--- config.mk ---
export PLATFORM = asap7
export DESIGN_NAME = ex_stage
export DESIGN_NICKNAME = d
export VERILOG_FILES = /design/src/rtl/ex_pkg.sv /design/src/rtl/ex_alu.sv /design/src/rtl/ex_stage.sv
export SDC_FILE = /design/constraint.sdc
export NUM_CORES = 1
export LEC_CHECK = 0
export ABC_AREA = 1
export BUFFER_PORTS_ARGS = -buffer_cell BUFx2_ASAP7_75t_R
export CAP_MARGIN = 20
export CORE_ASPECT_RATIO = 2
export CORE_UTILIZATION = 62
export CORNER = TC
export CTS_CLUSTER_DIAMETER = 5
export DETAILED_ROUTE_END_ITERATION = 8
export PLACE_DENSITY = 0.9
export SYNTH_ARGS = -nofsm -noshare
export SYNTH_HDL_FRONTEND = slang
export SYNTH_HIERARCHICAL = 1
export SYNTH_MINIMUM_KEEP_SIZE = 0
export SYNTH_SLANG_ARGS = --single-unit
--- constraint.sdc ---
# times in ps, capacitances in fF
create_clock -name clk -period 750 [get_ports clk]
set_input_delay 150 -clock clk [delete_from_list [all_inputs] [get_ports clk]]
set_output_delay 150 -clock clk [all_outputs]
set_load 10 [all_outputs]
--- src/rtl/ex_pkg.sv ---
// Shared definitions for the execute stage: widths, ALU/branch op
// encodings and the multiplier FSM state type.
package ex_pkg;

    localparam int unsigned XLEN       = 32;
    localparam int unsigned MUL_CYCLES = 32;
    localparam int unsigned CNT_W      = $clog2(MUL_CYCLES);

    localparam logic [3:0] ALU_ADD  = 4'd0;
    localparam logic [3:0] ALU_SUB  = 4'd1;
    localparam logic [3:0] ALU_AND  = 4'd2;
    localparam logic [3:0] ALU_OR   = 4'd3;
    localparam logic [3:0] ALU_XOR  = 4'd4;
    localparam logic [3:0] ALU_SLL  = 4'd5;
    localparam logic [3:0] ALU_SRL  = 4'd6;
    localparam logic [3:0] ALU_SRA  = 4'd7;
    localparam logic [3:0] ALU_SLT  = 4'd8;
    localparam logic [3:0] ALU_SLTU = 4'd9;
    localparam logic [3:0] ALU_MUL  = 4'd10;

    localparam logic [3:0] BR_BEQ  = 4'd0;
    localparam logic [3:0] BR_BNE  = 4'd1;
    localparam logic [3:0] BR_BLT  = 4'd2;
    localparam logic [3:0] BR_BGE  = 4'd3;
    localparam logic [3:0] BR_BLTU = 4'd4;
    localparam logic [3:0] BR_BGEU = 4'd5;

    typedef enum logic [1:0] {
        IDLE = 2'd0,
        BUSY = 2'd1,
        DONE = 2'd2
    } ex_state_t;

endpackage

--- src/rtl/ex_alu.sv ---
// Combinational ALU, branch comparator and address/target adders.
// The MUL op yields 0 here; the multiplier lives in ex_stage.
module ex_alu
    import ex_pkg::*;
(
    input  logic [31:0] rs1,
    input  logic [31:0] rs2,
    input  logic [31:0] imm_i,
    input  logic [31:0] imm_s,
    input  logic [31:0] pc,
    input  logic [3:0]  alu_op,
    input  logic [3:0]  branch_op,
    input  logic        alu_src_imm,
    input  logic        load,
    input  logic        store,
    input  logic        jump,
    output logic [31:0] result,
    output logic [31:0] target,
    output logic        branch_cond
);

    logic [31:0] op_b;

    assign op_b   = alu_src_imm ? imm_i : rs2;
    assign target = pc + imm_i;

    // Result select: jump link, load/store address, else the ALU op
    always_comb begin
        result = '0;
        if (jump) begin
            result = pc + 32'd4;
        end else if (load) begin
            result = rs1 + imm_i;
        end else if (store) begin
            result = rs1 + imm_s;
        end else begin
            case (alu_op)
                ALU_ADD:  result = rs1 + op_b;
                ALU_SUB:  result = rs1 - op_b;
                ALU_AND:  result = rs1 & op_b;
                ALU_OR:   result = rs1 | op_b;
                ALU_XOR:  result = rs1 ^ op_b;
                ALU_SLL:  result = rs1 << op_b[4:0];
                ALU_SRL:  result = rs1 >> op_b[4:0];
                ALU_SRA:  result = $signed(rs1) >>> op_b[4:0];
                ALU_SLT:  result = {31'd0, $signed(rs1) < $signed(op_b)};
                ALU_SLTU: result = {31'd0, rs1 < op_b};
                default:  result = '0;
            endcase
        end
    end

    // Branch condition on rs1 vs rs2; undefined compares are never taken
    always_comb begin
        branch_cond = 1'b0;
        case (branch_op)
            BR_BEQ:  branch_cond = (rs1 == rs2);
            BR_BNE:  branch_cond = (rs1 != rs2);
            BR_BLT:  branch_cond = ($signed(rs1) <  $signed(rs2));
            BR_BGE:  branch_cond = ($signed(rs1) >= $signed(rs2));
            BR_BLTU: branch_cond = (rs1 <  rs2);
            BR_BGEU: branch_cond = (rs1 >= rs2);
            default: branch_cond = 1'b0;
        endcase
    end

endmodule

--- src/rtl/ex_stage.sv ---
// Execute stage: ALU/branch via ex_alu, EX/MEM output registers and,
// when EX_MUL_EN is defined, a 32-cycle shift-add multiplier that stalls
// the front end. Without EX_MUL_EN the MUL op raises panic.
module ex_stage
    import ex_pkg::*;
(
    input  logic        clk,
    input  logic        reset,
    input  logic [31:0] in_data_register_rs1,
    input  logic [31:0] in_data_register_rs2,
    input  logic [4:0]  in_reg_rd,
    input  logic [3:0]  in_alu_operation_type,
    input  logic        in_alu_src_imm,
    input  logic        in_write_register,
    input  logic        in_load_word_memory,
    input  logic        in_store_word_memory,
    input  logic        in_branch,
    input  logic        in_jump,
    input  logic        in_panic,
    input  logic [3:0]  in_branch_operation_type,
    input  logic [31:0] in_pc,
    input  logic [31:0] in_imm_i_type,
    input  logic [31:0] in_imm_s_type,
    input  logic        in_stall_mem,
    output logic        out_stall_ex,
    output logic [31:0] out_alu_result,
    output logic [31:0] out_store_data,
    output logic [4:0]  out_reg_rd,
    output logic        out_write_register,
    output logic        out_load_word_memory,
    output logic        out_store_word_memory,
    output logic        out_panic,
    output logic        out_branch_taken,
    output logic [31:0] out_branch_target
);

    logic [31:0] alu_result;
    logic [31:0] branch_target;
    logic        branch_cond;
    logic [31:0] next_result;
    logic        next_write;
    logic        next_panic;

    ex_alu u_alu (
        .rs1         (in_data_register_rs1),
        .rs2         (in_data_register_rs2),
        .imm_i       (in_imm_i_type),
        .imm_s       (in_imm_s_type),
        .pc          (in_pc),
        .alu_op      (in_alu_operation_type),
        .branch_op   (in_branch_operation_type),
        .alu_src_imm (in_alu_src_imm),
        .load        (in_load_word_memory),
        .store       (in_store_word_memory),
        .jump        (in_jump),
        .result      (alu_result),
        .target      (branch_target),
        .branch_cond (branch_cond)
    );

`ifdef EX_MUL_EN
    ex_state_t        state;
    logic [CNT_W-1:0] count;
    logic [31:0]      mcand;
    logic [31:0]      mplier;
    logic [31:0]      product;
    logic [31:0]      mul_b;

    assign mul_b        = in_alu_src_imm ? in_imm_i_type : in_data_register_rs2;
    assign out_stall_ex = ((state == IDLE) && (in_alu_operation_type == ALU_MUL))
                        || (state == BUSY);

    // Multiplier FSM and shift-add datapath; frozen by in_stall_mem
    always_ff @(posedge clk) begin
        if (!reset) begin
            state   <= IDLE;
            count   <= '0;
            mcand   <= '0;
            mplier  <= '0;
            product <= '0;
        end else if (!in_stall_mem) begin
            case (state)
                IDLE: begin
                    if (in_alu_operation_type == ALU_MUL) begin
                        state   <= BUSY;
                        count   <= '0;
                        mcand   <= in_data_register_rs1;
                        mplier  <= mul_b;
                        product <= '0;
                    end
                end
                BUSY: begin
                    if (mplier[0]) begin
                        product <= product + mcand;
                    end
                    mcand  <= mcand << 1;
                    mplier <= mplier >> 1;
                    count  <= count + 1'b1;
                    if (count == CNT_W'(MUL_CYCLES - 1)) begin
                        state <= DONE;
                    end
                end
                DONE:    state <= IDLE;
                default: state <= IDLE;
            endcase
        end
    end

    // In DONE the finished product replaces the (zero) ALU result
    always_comb begin
        next_result = alu_result;
        next_write  = in_write_register;
        next_panic  = in_panic;
        if (state == DONE) begin
            next_result = product;
        end
    end
`else
    assign out_stall_ex = 1'b0;

    // MUL is unsupported in this build: trap it as a panic with no writeback
    always_comb begin
        next_result = alu_result;
        next_write  = in_write_register;
        next_panic  = in_panic;
        if (in_alu_operation_type == ALU_MUL) begin
            next_result = '0;
            next_write  = 1'b0;
            next_panic  = 1'b1;
        end
    end
`endif

    // EX/MEM register: bubble while stalling, hold everything when frozen
    always_ff @(posedge clk) begin
        if (!reset) begin
            out_alu_result        <= '0;
            out_store_data        <= '0;
            out_reg_rd            <= '0;
            out_write_register    <= 1'b0;
            out_load_word_memory  <= 1'b0;
            out_store_word_memory <= 1'b0;
            out_panic             <= 1'b0;
            out_branch_taken      <= 1'b0;
            out_branch_target     <= '0;
        end else if (!in_stall_mem) begin
            if (out_stall_ex) begin
                out_write_register    <= 1'b0;
                out_load_word_memory  <= 1'b0;
                out_store_word_memory <= 1'b0;
                out_panic             <= 1'b0;
                out_branch_taken      <= 1'b0;
            end else begin
                out_alu_result        <= next_result;
                out_store_data        <= in_data_register_rs2;
                out_reg_rd            <= in_reg_rd;
                out_write_register    <= next_write;
                out_load_word_memory  <= in_load_word_memory & ~next_panic;
                out_store_word_memory <= in_store_word_memory & ~next_panic;
                out_panic             <= next_panic;
                out_branch_taken      <= (in_jump | (in_branch & branch_cond)) & ~next_panic;
                out_branch_target     <= branch_target;
            end
        end
    end

endmodule
# Word level (Yosys, flattened, before mapping)
# Cells that the tools add are included.
[classes]
n_addsub = 6
order_cmp = 6
n_eq_ne = 17
shifts = 3
n_mux = 9
n_bitwise = 9
n_reduce_logical = 2
[op_table]
columns = ["op", "n"]
rows = [
  ["32-bit case mux with 10 select lines", 1],
  ["32-bit two-way mux", 5],
  ["32-bit adder", 4],
  ["32-bit < comparator", 4],
  ["32-bit >= comparator", 2],
  ["32-bit by 3-bit adder with 32-bit output (second input constant)", 1],
  ["32-bit AND", 1],
  ["32-bit == test", 1],
  ["32-bit != test", 1],
  ["32-bit OR", 1],
  ["32-bit by 5-bit left shift with 32-bit output", 1],
  ["32-bit by 5-bit >> shifter with 32-bit output", 1],
  ["32-bit by 5-bit >>> shifter with 32-bit output", 1],
  ["32-bit subtractor", 1],
  ["32-bit XOR", 1],
  ["4-bit by 3-bit == test with 1-bit output (second input constant)", 6],
  ["4-bit by 2-bit == test with 1-bit output (second input constant)", 4],
  ["4-bit == test (second input constant)", 3],
  ["4-bit by 1-bit == test with 1-bit output (second input constant)", 2],
  ["4-bit logical NOT", 2],
  ["1-bit case mux with 6 select lines", 1],
  ["1-bit AND", 4],
  ["1-bit two-way mux", 2],
  ["1-bit inverter", 1],
  ["1-bit OR", 1],
]
[word_totals]
ff_bits = 106
inputBits = 183
out_inout_bits = 107
elab_cells = 61

# Depth between registers and ports, before layout
# Gate-level depths: netlist (run 1).
[logic_depth]
depth_word = 7
mapped_depth = 23
depth_no_buf = 19

# By module
# The synthesis (run 1) kept the hierarchy.
[modules_own_cells]
columns = ["module", "n_inst", "cells_each", "area_each_um2", "seq_area_each_um2"]
rows = [
  ["ex_alu", 1, 3404, 330.237, 0.000],
  ["ex_stage", 1, 516, 65.843, 30.910],
]

# Least setup slack after synthesis (run 1)
# No wires, ideal clock.
[synth_path]
kind = "input to register"
from = "input in_alu_src_imm"
to = "register out_alu_result[20]"
setup_ps = 20.6
arrival_time_ps = 571.1
t_required_ps = 729.4
setup_slack_ps = 158.3
cell_stages = 22
path_buffers = 4
path_cell_list = "BUFx12f INVx8 BUFx12f NAND2x1 NAND2x2 BUFx3 BUFx3 FAx1 INVx1 AOI21x1 OAI21x1 INVx2 NAND3x1 NAND2x1 AO21x1 XOR2x2 AOI21x1 AOI21x1 OAI21x1 AOI21x1 NAND2x1 AOI21x1"
[synth_between]
elab_chain_len = 7
elab_cells_between_ends = 14
cone_classes = "add/sub: 2; shift: 3; mux: 6; bitwise: 3"
[synth_rtl]
columns = ["item", "line", "text"]
rows = [
  ["from (decl)", "ex_stage.sv:13", "input logic in_alu_src_imm,"],
  ["32-bit two-way mux *", "ex_alu.sv:24", "assign op_b = alu_src_imm ? imm_i : rs2;"],
  ["32-bit subtractor (tied with other cells)", "ex_alu.sv:39", "ALU_SUB: result = rs1 - op_b;"],
  ["32-bit case mux with 10 select lines *", "ex_alu.sv:37", "case (alu_op)"],
  ["32-bit two-way mux *", "ex_alu.sv:34", "end else if (store) begin"],
  ["32-bit two-way mux *", "ex_alu.sv:32", "end else if (load) begin"],
  ["32-bit two-way mux *", "ex_alu.sv:30", "if (jump) begin"],
  ["net alu_result[20]", "ex_stage.sv:37", "logic [31:0] alu_result;"],
  ["32-bit two-way mux *", "ex_stage.sv:126", "if (in_alu_operation_type == ALU_MUL) begin"],
  ["to (signal assigned)", "ex_stage.sv:154", "out_alu_result <= next_result;"],
  ["to (decl)", "ex_stage.sv:26", "output logic [31:0] out_alu_result,"],
]
# The timed path passes the listed nets; every way through them passes the cells marked *.
# A chain may end at the register's enable or synchronous reset.

# Final worst setup path (run 1)
[layout_path]
from = "input in_alu_src_imm"
to = "register out_alu_result[29]"
# Same word-level chain as after synthesis.

==> impl_metrics.py, run 1 <==
metrics = {
    "status": {
        "status": "complete, no violations",
    },
    "timing": {
        "timing.final.crit_share_pct": 85.3,
        "fmax_mhz": 1560,
        "final_hold_viol_count": 0,
        "report.final.slew_viol_count": 0,
        "rsz0062_at_grt": "false",
        "fin_crit_ps": 640,
        "fin_tns_setup_ps": 0,
        "tightest_slew_ps": 232,
        "setup_ws_ps": 110,
        "skew_ps": 0,
        "slew_headroom_pct": 27.6,
        "setup_viol": 0,
    },
    "layout": {
        "diodes": 0,
        "nets": 4264,
        "area_growth_pct": 4.64,
        "final-instance-count-excl-fill": 4344,
        "drive_gt1_share_pct": 30.1,
        "finish.utilization_pct": 65.3,
        "num-fill-cells": 3072,
    },
    "synth": {
        "yosys_register_bits": 106,
        "synthFlopType": "DFFHQNx1",
        "syn-num-nets": 4109,
        "synth_commonest_cells": "INVx1, NAND2x1, AOI21x1",
        "syn_area_per_cell_um2": 0.101,
        "synth_warnings": 33,
        "synth_area_leaders": "AOI21x1, NAND2x1, OAI21x1",
        "synth_most_common_cell": "INVx1",
        "yosys.area.top_type_share_pct": 11.1,
        "syn_area_um2": 396,
        "synth_cell_types": 47,
        "synth_cells": 3920,
        "async_reset_ff_share_pct": 0,
        "yosysTopAreaCell": "AOI21x1",
        "yosysSeqAreaShare_pct": 7.80,
    },
    "power_and_ir_drop": {
        "power.density_mw_per_mm2": 2680,
        "p_leak_nw": 322,
        "ir_drop_v": 0.00126,
    },
    "job": {
        "maxCapViolCount": 0,
    },
    "setup_path": {
        "max_stage_delay_ps": 46,
        "cpMaxStageDelayCell": "BUFx10",
        "end_kind": "flip-flop",
        "rrSetupSlack_ps": 622,
        "start_kind": "input pin",
        "worstPathRequired_ps": 794,
        "cp.depth": 20,
        "cp-endpoint": "out_alu_result[29]",
        "r2r_cells": 4,
        "cp_max_fo": 33,
        "crit_start": "in_alu_src_imm",
        "path_buf_inv": 3,
        "crit_family": "simple AND/OR/NAND/NOR gates",
        "reg2reg_to": "out_store_word_memory",
        "crit_arrival_ps": 684,
        "cp_cell_sequence": "BUFx4 -> INVx8 -> BUFx10 -> NAND2x2 -> AOI21x1 -> NOR2x2 -> AND2x2 -> AND2x2 -> NAND2x1 -> NOR2x1 -> OAI21x1 -> NAND2x1 -> AND2x2 -> NOR2x1 -> OAI21x1 -> NAND2x1 -> AOI21x1 -> AOI21x1 -> NAND2x1 -> AOI21x1",
        "crit_type": "in2reg",
        "rr_startpoint": "out_store_word_memory",
    },
    "clocking": {
        "cts_setup_buffers": 0,
        "ctsLongestPathBuffers": 2,
        "cts.clk_slew.worst_paths_ps": 20,
        "post_cts_resize_count": 0,
        "clock_latency_ps": 60,
        "tritoncts": "done",
        "cts_htree_levels": 3,
        "cts_hold_buf": 0,
        "cts_buffers": 9,
        "clock_sinks": 106,
        "cts_root_buffer": "BUFx8",
    },
    "floorplan": {
        "die-area_um2": 750,
        "fp.dieW_um": 19.9,
        "start_util_pct": 62.4,
        "placementRows": 132,
        "num_io_pins": 290,
        "coreArea_um2": 635,
        "fp.dieH_um": 37.7,
    },
    "placement": {
        "port_buffers": 288,
        "post-place-ws_ps": 67.5,
        "dp_hpwl_um": 10500,
        "routabilityCongestion": 0.737,
        "dpl.cell_count": 4328,
    },
    "grt": {
        "grt_overflow": 0,
        "grt_pass1_wl_um": 18100,
        "track_usage_pct": 19.6,
        "grt_pass1_vias": 31769,
        "grt_max_degree": 107,
    },
    "routing": {
        "first_iter_violations": 796,
        "postRouteAntennaNets": 0,
        "wl_per_cell_um": 2.89,
        "drc_errors": 0,
        "via_per_inst": 8.44,
        "postRouteWirelength_um": 12500,
        "num_vias": 36676,
        "firstDrtPassIters": 5,
    },
    "worst_hold_path": {
        "hp-start": "out_branch_target[24]",
        "hold_class": "reg2reg",
    },
}
==> flip-flops by register name (all words and copies together), names as in the netlist <==
| signal | flops |
|---|---|
| out_store_data | 32 |
| out_write_register | 1 |
| out_branch_taken | 1 |
| out_load_word_memory | 1 |
| out_alu_result | 32 |
| out_panic | 1 |
| out_store_word_memory | 1 |
| out_reg_rd | 5 |
| out_branch_target | 32 |
==> cells in the final DEF, fill, tap and decap left out, types with 3 or more instances in the layout <==
cell,count
BUFx3,33
INVx4,3
AND5x1,6
NOR2x1,374
OR3x1,43
OAI21x1,330
AO22x1,4
AO32x1,8
AND2x2,294
OA21x2,247
FAx1,6
NOR2x2,26
MAJx2,32
AND3x1,97
NOR3x1,17
OA211x2,12
XOR2x2,137
AOI221x1,8
AOI22x1,15
AOI21x1,377
BUFx8,9
NAND2x2,46
OAI22x1,6
NAND3x1,36
BUFx6f,8
INVx1,536
DFFHQNx1,106
XNOR2x2,52
AO21x1,357
INVx2,8
AO221x1,15
AND4x1,13
BUFx2,287
OR4x1,8
OR2x2,17
OA22x2,3
AOI211x1,9
NAND2x1,479
==> routing by layer <==
layer / vias up / wire [µm] / GRT usage, %
M2: 18889 / 3510 / 40.1
M5: 32 / 1020 / 9.73
M1: 13120 / - / -
M3: 4023 / 5790 / 38.6
M7: - / 2 / 0
M6: 6 / 26 / 0
M4: 606 / 2200 / 7.69
==> how the worst min path moves through the flow <==
stage / endpoint / slack (ps) / depth (start not counted)
5_1_grt: out_branch_target[21] / 68 / 2
3_3_place_gp: out_panic / 66 / 3
6_report: out_branch_target[24] / 67 / 2
4_1_cts: out_alu_result[21] / 67 / 2
3_5_place_dp: out_alu_result[21] / 66 / 2
2_1_floorplan: out_alu_result[20] / 64 / 2
==> report_power, final <==
part / switching [mW] / internal, mW / total [mW]
logic: 0.483 / 0.291 / 0.775
clock network: 0.0665 / 0.0788 / 0.145
registers: 0.00605 / 0.183 / 0.189
==> through the flow <==
step                instance area (µm²)  total power, mW  hold slack [ps]
floorplan                           396            0.845             64.2
global placement                    411            0.944             66.0
detailed placement                  411            0.954             66.1
CTS                                 414             1.09             66.6
global route                        414             1.13             67.6
finish                              414             1.11             66.8
==> kinds of logic after synthesis <==
family,Yosys count,share of synthesized area (%)
AOI/OAI and AO/OA,1392,38.1
xor gates and xnor gates,189,7.65
adders and majority gates,38,1.37
buffers and inverters,734,10.6
DFF,106,7.80
other,1,0.0110
and+or+nand+nor,1460,34.5
==> cell type report <==
cell class	count	area, µm²	share of cell area, %
multi-input combinational	3079	323	78.0
sequential	106	30.9	7.46
timing repair buffer	329	25.2	6.08
inverter	549	24.4	5.89
tap	264	7.70	1.86
clock buffer	14	2.84	0.686
clock inverter	2	0.233	0.0563
tie	1	0.0437	0.0106
==> tightest hold or removal path: stages (launching register included) <==
cell	delay [ps]
DFFHQNx1	49
INVx1	10
OA21x2	23
Note: power is estimated with default switching activity, not from simulation.
==> run 2: changes to the inputs <==
--- a/config.mk
+++ b/config.mk
@@ -14,6 +14,7 @@
 export CTS_CLUSTER_DIAMETER = 5
 export DETAILED_ROUTE_END_ITERATION = 8
 export PLACE_DENSITY = 0.9
+export RECOVER_POWER = 25
 export SYNTH_ARGS = -nofsm -noshare
 export SYNTH_HDL_FRONTEND = slang
 export SYNTH_HIERARCHICAL = 1
==> run 2 against run 1 <==
Net effect: the run now ends with slew limit unresolved; total power barely moved; global-route usage did not move; register-to-register slack got worse by 5 ps; critical endpoint unchanged.
==> impl_metrics.py, run 2 (same netlist as run 1, synthesis figures left out) <==
metrics = {
    "layout": {
        "reg.largest.list": "out_alu_result (32), out_branch_target (32), out_store_data (32)",
        "final-instance-count-excl-fill": 4344,
        "final_design_area_no_fill_um2": 414,
        "drive_gt1_share_pct": 30.1,
        "layout_commonest_cell": "INVx1",
        "diodes": 0,
        "final_cell_mix": "INVx1, NAND2x1, AOI21x1, NOR2x1, AO21x1",
        "nets": 4264,
        "area_growth_pct": 4.62,
    },
    "clocking": {
        "cts_hold_buf": 0,
        "post_cts_resize_count": 0,
        "ctsLongestPathBuffers": 2,
        "cts_root_buffer": "BUFx8",
        "clock_latency_ps": 60,
        "cts.clk_slew.worst_paths_ps": 20,
        "tritoncts": "done",
        "clock_sinks": 106,
        "cts_buffers": 9,
        "cts_htree_levels": 3,
        "cts_setup_buffers": 0,
    },
    "setup_path": {
        "cp_max_fo": 33,
        "start_kind": "input pin",
        "crit_type": "in2reg",
        "crit_family": "simple AND/OR/NAND/NOR gates",
        "cpMaxStageDelayCell": "BUFx10",
        "crit_arrival_ps": 682,
        "max_stage_delay_ps": 46,
        "cp_cell_sequence": "BUFx4 -> INVx8 -> BUFx10 -> NAND2x2 -> AOI21x1 -> NOR2x2 -> NOR2x1 -> AND2x2 -> NAND2x1 -> NOR2x1 -> OAI21x1 -> NAND2x1 -> OAI21x1 -> OAI21x1 -> OAI21x1 -> NAND2x1 -> AOI21x1 -> AOI21x1 -> NAND2x1 -> AOI21x1",
        "end_kind": "flip-flop",
        "path_buf_inv": 3,
        "worstPathRequired_ps": 794,
    },
    "status": {
        "violations": "slew limit",
        "status": "finished, violations left",
    },
    "timing": {
        "rsz0062_at_grt": "false",
        "fin_crit_ps": 638,
        "setup_ws_ps": 112,
        "fmax_mhz": 1570,
        "tightest_slew_ps": 453,
        "skew_ps": 0,
        "report.final.slew_viol_count": 107,
        "slew_headroom_pct": -41.5,
        "final_hold_viol_count": 0,
        "setup_viol": 0,
        "timing.final.crit_share_pct": 85.1,
        "fin_tns_setup_ps": 0,
    },
    "power_and_ir_drop": {
        "total_power_mw": 1.11,
        "power.density_mw_per_mm2": 2680,
        "p_leak_nw": 322,
        "ir_drop_v": 0.00126,
    },
    "floorplan": {
        "fp.dieH_um": 37.7,
        "start_util_pct": 62.4,
        "num_io_pins": 290,
        "die-area_um2": 750,
        "placementRows": 132,
        "fp.dieW_um": 19.9,
        "coreArea_um2": 635,
    },
    "grt": {
        "grt_max_degree": 107,
        "track_usage_pct": 19.6,
        "grt_overflow": 0,
        "grt_pass1_vias": 31769,
        "grt_pass1_wl_um": 18100,
    },
    "routing": {
        "firstDrtPassIters": 6,
        "wl_per_cell_um": 2.89,
        "via_per_inst": 8.41,
        "num_vias": 36531,
        "first_iter_violations": 847,
        "postRouteWirelength_um": 12500,
        "postRouteAntennaNets": 0,
        "drc_errors": 0,
    },
    "worst_hold_path": {
        "hold_class": "reg2reg",
    },
    "placement": {
        "dp_hpwl_um": 10500,
        "port_buffers": 288,
        "post_dp_cell_area_um2": 411,
        "dpl.cell_count": 4328,
        "routabilityCongestion": 0.737,
        "post-place-ws_ps": 67.5,
    },
    "job": {
        "maxCapViolCount": 0,
    },
}
==> run 2: changes by cell type in the layout (fill, tap and decap cells not counted) <==
cell and delta:
BUFx6f -1, BUFx2 +2, BUFx3 -1
==> run 2: final timing paths <==
check,from,to,slack [ps],cells after the start
min reg2reg,out_branch_target[24],out_branch_target[24],67,2
max,in_alu_src_imm,out_alu_result[29],112,20
max reg2reg,out_store_word_memory,out_store_word_memory,617,4
min,out_branch_target[24],out_branch_target[24],67,2
==> run 2: through the flow <==
step	util (%)	hold WS [ps]
CTS	65.3	66.6
global route	65.2	67.6
finish	65.2	66.8
floorplan	-	64.2
global placement	64.8	66.0
detailed placement	64.8	66.1
==> run 2: tightest hold or removal path: cells and delay by family (launching register included) <==
kind / cells / cell delay (ps)
compound gates: 1 / 23
buf+inv: 1 / 10
flops: 1 / 49
==> run 2: layout make-up <==
class / count / area (µm²)
clock buffers: 14 / 2.84
multi-input cells: 3079 / 323
clock inverters: 2 / 0.233
well taps: 264 / 7.70
fillers: 3071 / 221
tie cells: 1 / 0.0437
flip-flops and latches: 106 / 30.9
repair buffers: 329 / 25.1
inverters: 549 / 24.4
==> run 2: metal layers <==
layer | routed length, µm | track usage (%) | up-vias | part of all wire, %
M1 | - | - | 13121 | -
M2 | 3500 | 40.1 | 18763 | 28
M3 | 5790 | 38.6 | 4044 | 46
M4 | 2220 | 7.69 | 561 | 18
M5 | 1010 | 9.73 | 40 | 8.0
M6 | 23 | 0 | 2 | 0.18
M7 | 0 | 0 | - | 0
==> run 2: report_power, final <==
| group | internal [mW] | switching, mW |
|---|---|---|
| clock | 0.0788 | 0.0666 |
| combinational | 0.291 | 0.483 |
| sequential | 0.183 | 0.00603 |
| total | 0.553 | 0.556 |
==> run 3: changes to the inputs <==
==> constraint.sdc (replaced) <==
# times in ps, capacitances in fF
create_clock -name clk -period 750 [get_ports clk]
set_input_delay 37.5 -clock clk [delete_from_list [all_inputs] [get_ports clk]]
set_output_delay 37.5 -clock clk [all_outputs]
set_load 10 [all_outputs]
==> run 3 against run 2 <==
Net effect: the flow finishes with violations (capacitance limit, slew limit); cell area shrank 0.42%; combinational power is essentially flat; sequential share of layout area is essentially flat; die area is the same; fmax shrank 0.87%; clock skew is the same; critical path depth shrank 1; sequential power is essentially flat.
==> impl_metrics.py, run 3 (same netlist as run 1, synthesis figures left out) <==
metrics = {
    "status": {
        "status": "finished, violations left",
        "violations": "capacitance limit, slew limit",
    },
    "clocking": {
        "clock_latency_ps": 59,
        "ctsLongestPathBuffers": 2,
        "tritoncts": "done",
        "cts_root_buffer": "BUFx8",
        "cts.clk_slew.worst_paths_ps": 20,
        "cts_buffers": 9,
        "post_cts_resize_count": 0,
        "cts_htree_levels": 3,
        "clock_sinks": 106,
    },
    "floorplan": {
        "fp.dieH_um": 37.7,
        "coreArea_um2": 635,
        "start_util_pct": 62.4,
        "num_io_pins": 290,
        "placementRows": 132,
        "fp.dieW_um": 19.9,
        "die-area_um2": 750,
    },
    "layout": {
        "nets": 4250,
        "multi_input_area_um2": 323,
        "drive_gt1_share_pct": 29.8,
        "area_growth_pct": 4.18,
        "final_cell_mix": "INVx1, NAND2x1, AOI21x1, NOR2x1, AO21x1",
        "regArea_um2": 30.9,
        "layout_commonest_cell": "INVx1",
        "diodes": 0,
        "num-fill-cells": 3056,
        "reg.largest.list": "out_alu_result (32), out_branch_target (32), out_store_data (32)",
    },
    "worst_hold_path": {
        "min_to": "out_reg_rd[2]",
        "hp-start": "in_reg_rd[2]",
        "hold_class": "in2reg",
        "worstHoldPathCells": 3,
    },
    "placement": {
        "port_buffers": 288,
        "routabilityCongestion": 0.719,
        "dp_hpwl_um": 10400,
    },
    "grt": {
        "track_usage_pct": 19.4,
        "grt_pass1_wl_um": 18000,
        "grt_overflow": 0,
        "m4_usage_pct": 7.81,
        "grtUsagem3_pct": 38.3,
        "grt_max_degree": 84,
        "grt_pass1_vias": 31964,
        "grt_use_m2_pct": 40.0,
        "grt_busiest_layer": "M2",
    },
    "power_and_ir_drop": {
        "p_leak_nw": 319,
        "total_power_mw": 1.10,
        "ir_drop_v": 0.00131,
        "power.density_mw_per_mm2": 2660,
    },
    "routing": {
        "num_vias": 36554,
        "postRouteAntennaNets": 0,
        "drc_errors": 0,
        "postRouteWirelength_um": 12500,
        "wl_per_cell_um": 2.88,
        "firstDrtPassIters": 7,
        "via_per_inst": 8.44,
        "first_iter_violations": 908,
    },
    "timing": {
        "slew_headroom_pct": -119,
        "tightest_slew_ps": 701,
        "timing.final.crit_share_pct": 85.8,
        "fmax_mhz": 1550,
        "rsz0062_at_grt": "false",
        "skew_ps": 0,
        "fin_crit_ps": 644,
        "final_hold_viol_count": 0,
        "fin_tns_setup_ps": 0,
        "report.final.slew_viol_count": 109,
        "setup_viol": 0,
    },
    "setup_path": {
        "reg2reg_to": "out_store_word_memory",
        "r2r_cells": 4,
        "cp_max_fo": 83,
        "crit_arrival_ps": 687,
        "worstPathRequired_ps": 793,
        "end_kind": "flip-flop",
        "rr_startpoint": "out_store_word_memory",
        "start_kind": "input pin",
        "rrSetupSlack_ps": 620,
        "crit_type": "in2reg",
    },
    "job": {
        "maxCapViolCount": 1,
    },
}
## run 3: how the worst max path moves through the flow
stage | startpoint | to | slack (ps) | depth (start not counted)
after floorplan | in_alu_src_imm | out_alu_result[20] | 271 | 22
after detailed placement | in_alu_src_imm | out_alu_result[30] | 151 | 19
after global placement | in_alu_src_imm | out_alu_result[29] | 160 | 19
final | in_alu_src_imm | out_alu_result[29] | 106 | 19
after global routing | in_alu_src_imm | out_alu_result[30] | 139 | 19
after CTS | in_alu_src_imm | out_alu_result[30] | 212 | 19
## run 3: cell type report
class,instances,share of cell area (%)
clock buffers,13,0.604
clock inverters,3,0.0742
inverters,549,5.90
multi-input cells,3079,78.3
flip-flops and latches,106,7.49
well taps,264,1.87
tie cells,1,0.0106
repair buffers,315,5.75
## run 3: critical path, cell delays in order
cell and delay, ps:
BUFx4 43, BUFx10 45, NAND2x1 89, AOI21x1 50, NOR2x2 39, AND2x2 33
AND2x2 25, NAND2x1 14, NOR2x1 18, OAI21x1 18, NAND2x1 20, AND2x2 25
NOR2x1 12, OAI21x1 23, NAND2x1 14, AOI21x1 15, AOI21x1 15, NAND2x1 17
AOI21x1 13
## run 3: through the flow
step | setup WS, ps | cell area (µm²) | hold WS [ps] | util [%] | instances
floorplan | 271 | 396 | 46.1 | - | 3920
global placement | 160 | 410 | 64.9 | 64.5 | 4313
detailed placement | 151 | 410 | 65.7 | 64.5 | 4313
CTS | 212 | 413 | 12.7 | 65.0 | 4330
global route | 139 | 413 | 10.6 | 65.0 | 4330
finish | 106 | 413 | 14.6 | 65.0 | 4330
## run 3: layer usage
layer / vias up / routed length, µm
M6: 4 / 13
M1: 13092 / -
M2: 18844 / 3500
M7: - / 7
M5: 14 / 973
M4: 569 / 2200
M3: 4031 / 5780
## run 3: repair_timing
item,in CTS,in global routing
setup buffers,0,0
endpoints found under the hold margin,1,0
hold buffers,1,0
## run 3: power breakdown
part	internal, mW	switching [mW]	leakage, nW	total (mW)
logic	0.292	0.484	291	0.776
clock network	0.0692	0.0651	3.93	0.134
registers	0.183	0.00609	24.1	0.189
total	0.544	0.556	319	1.10
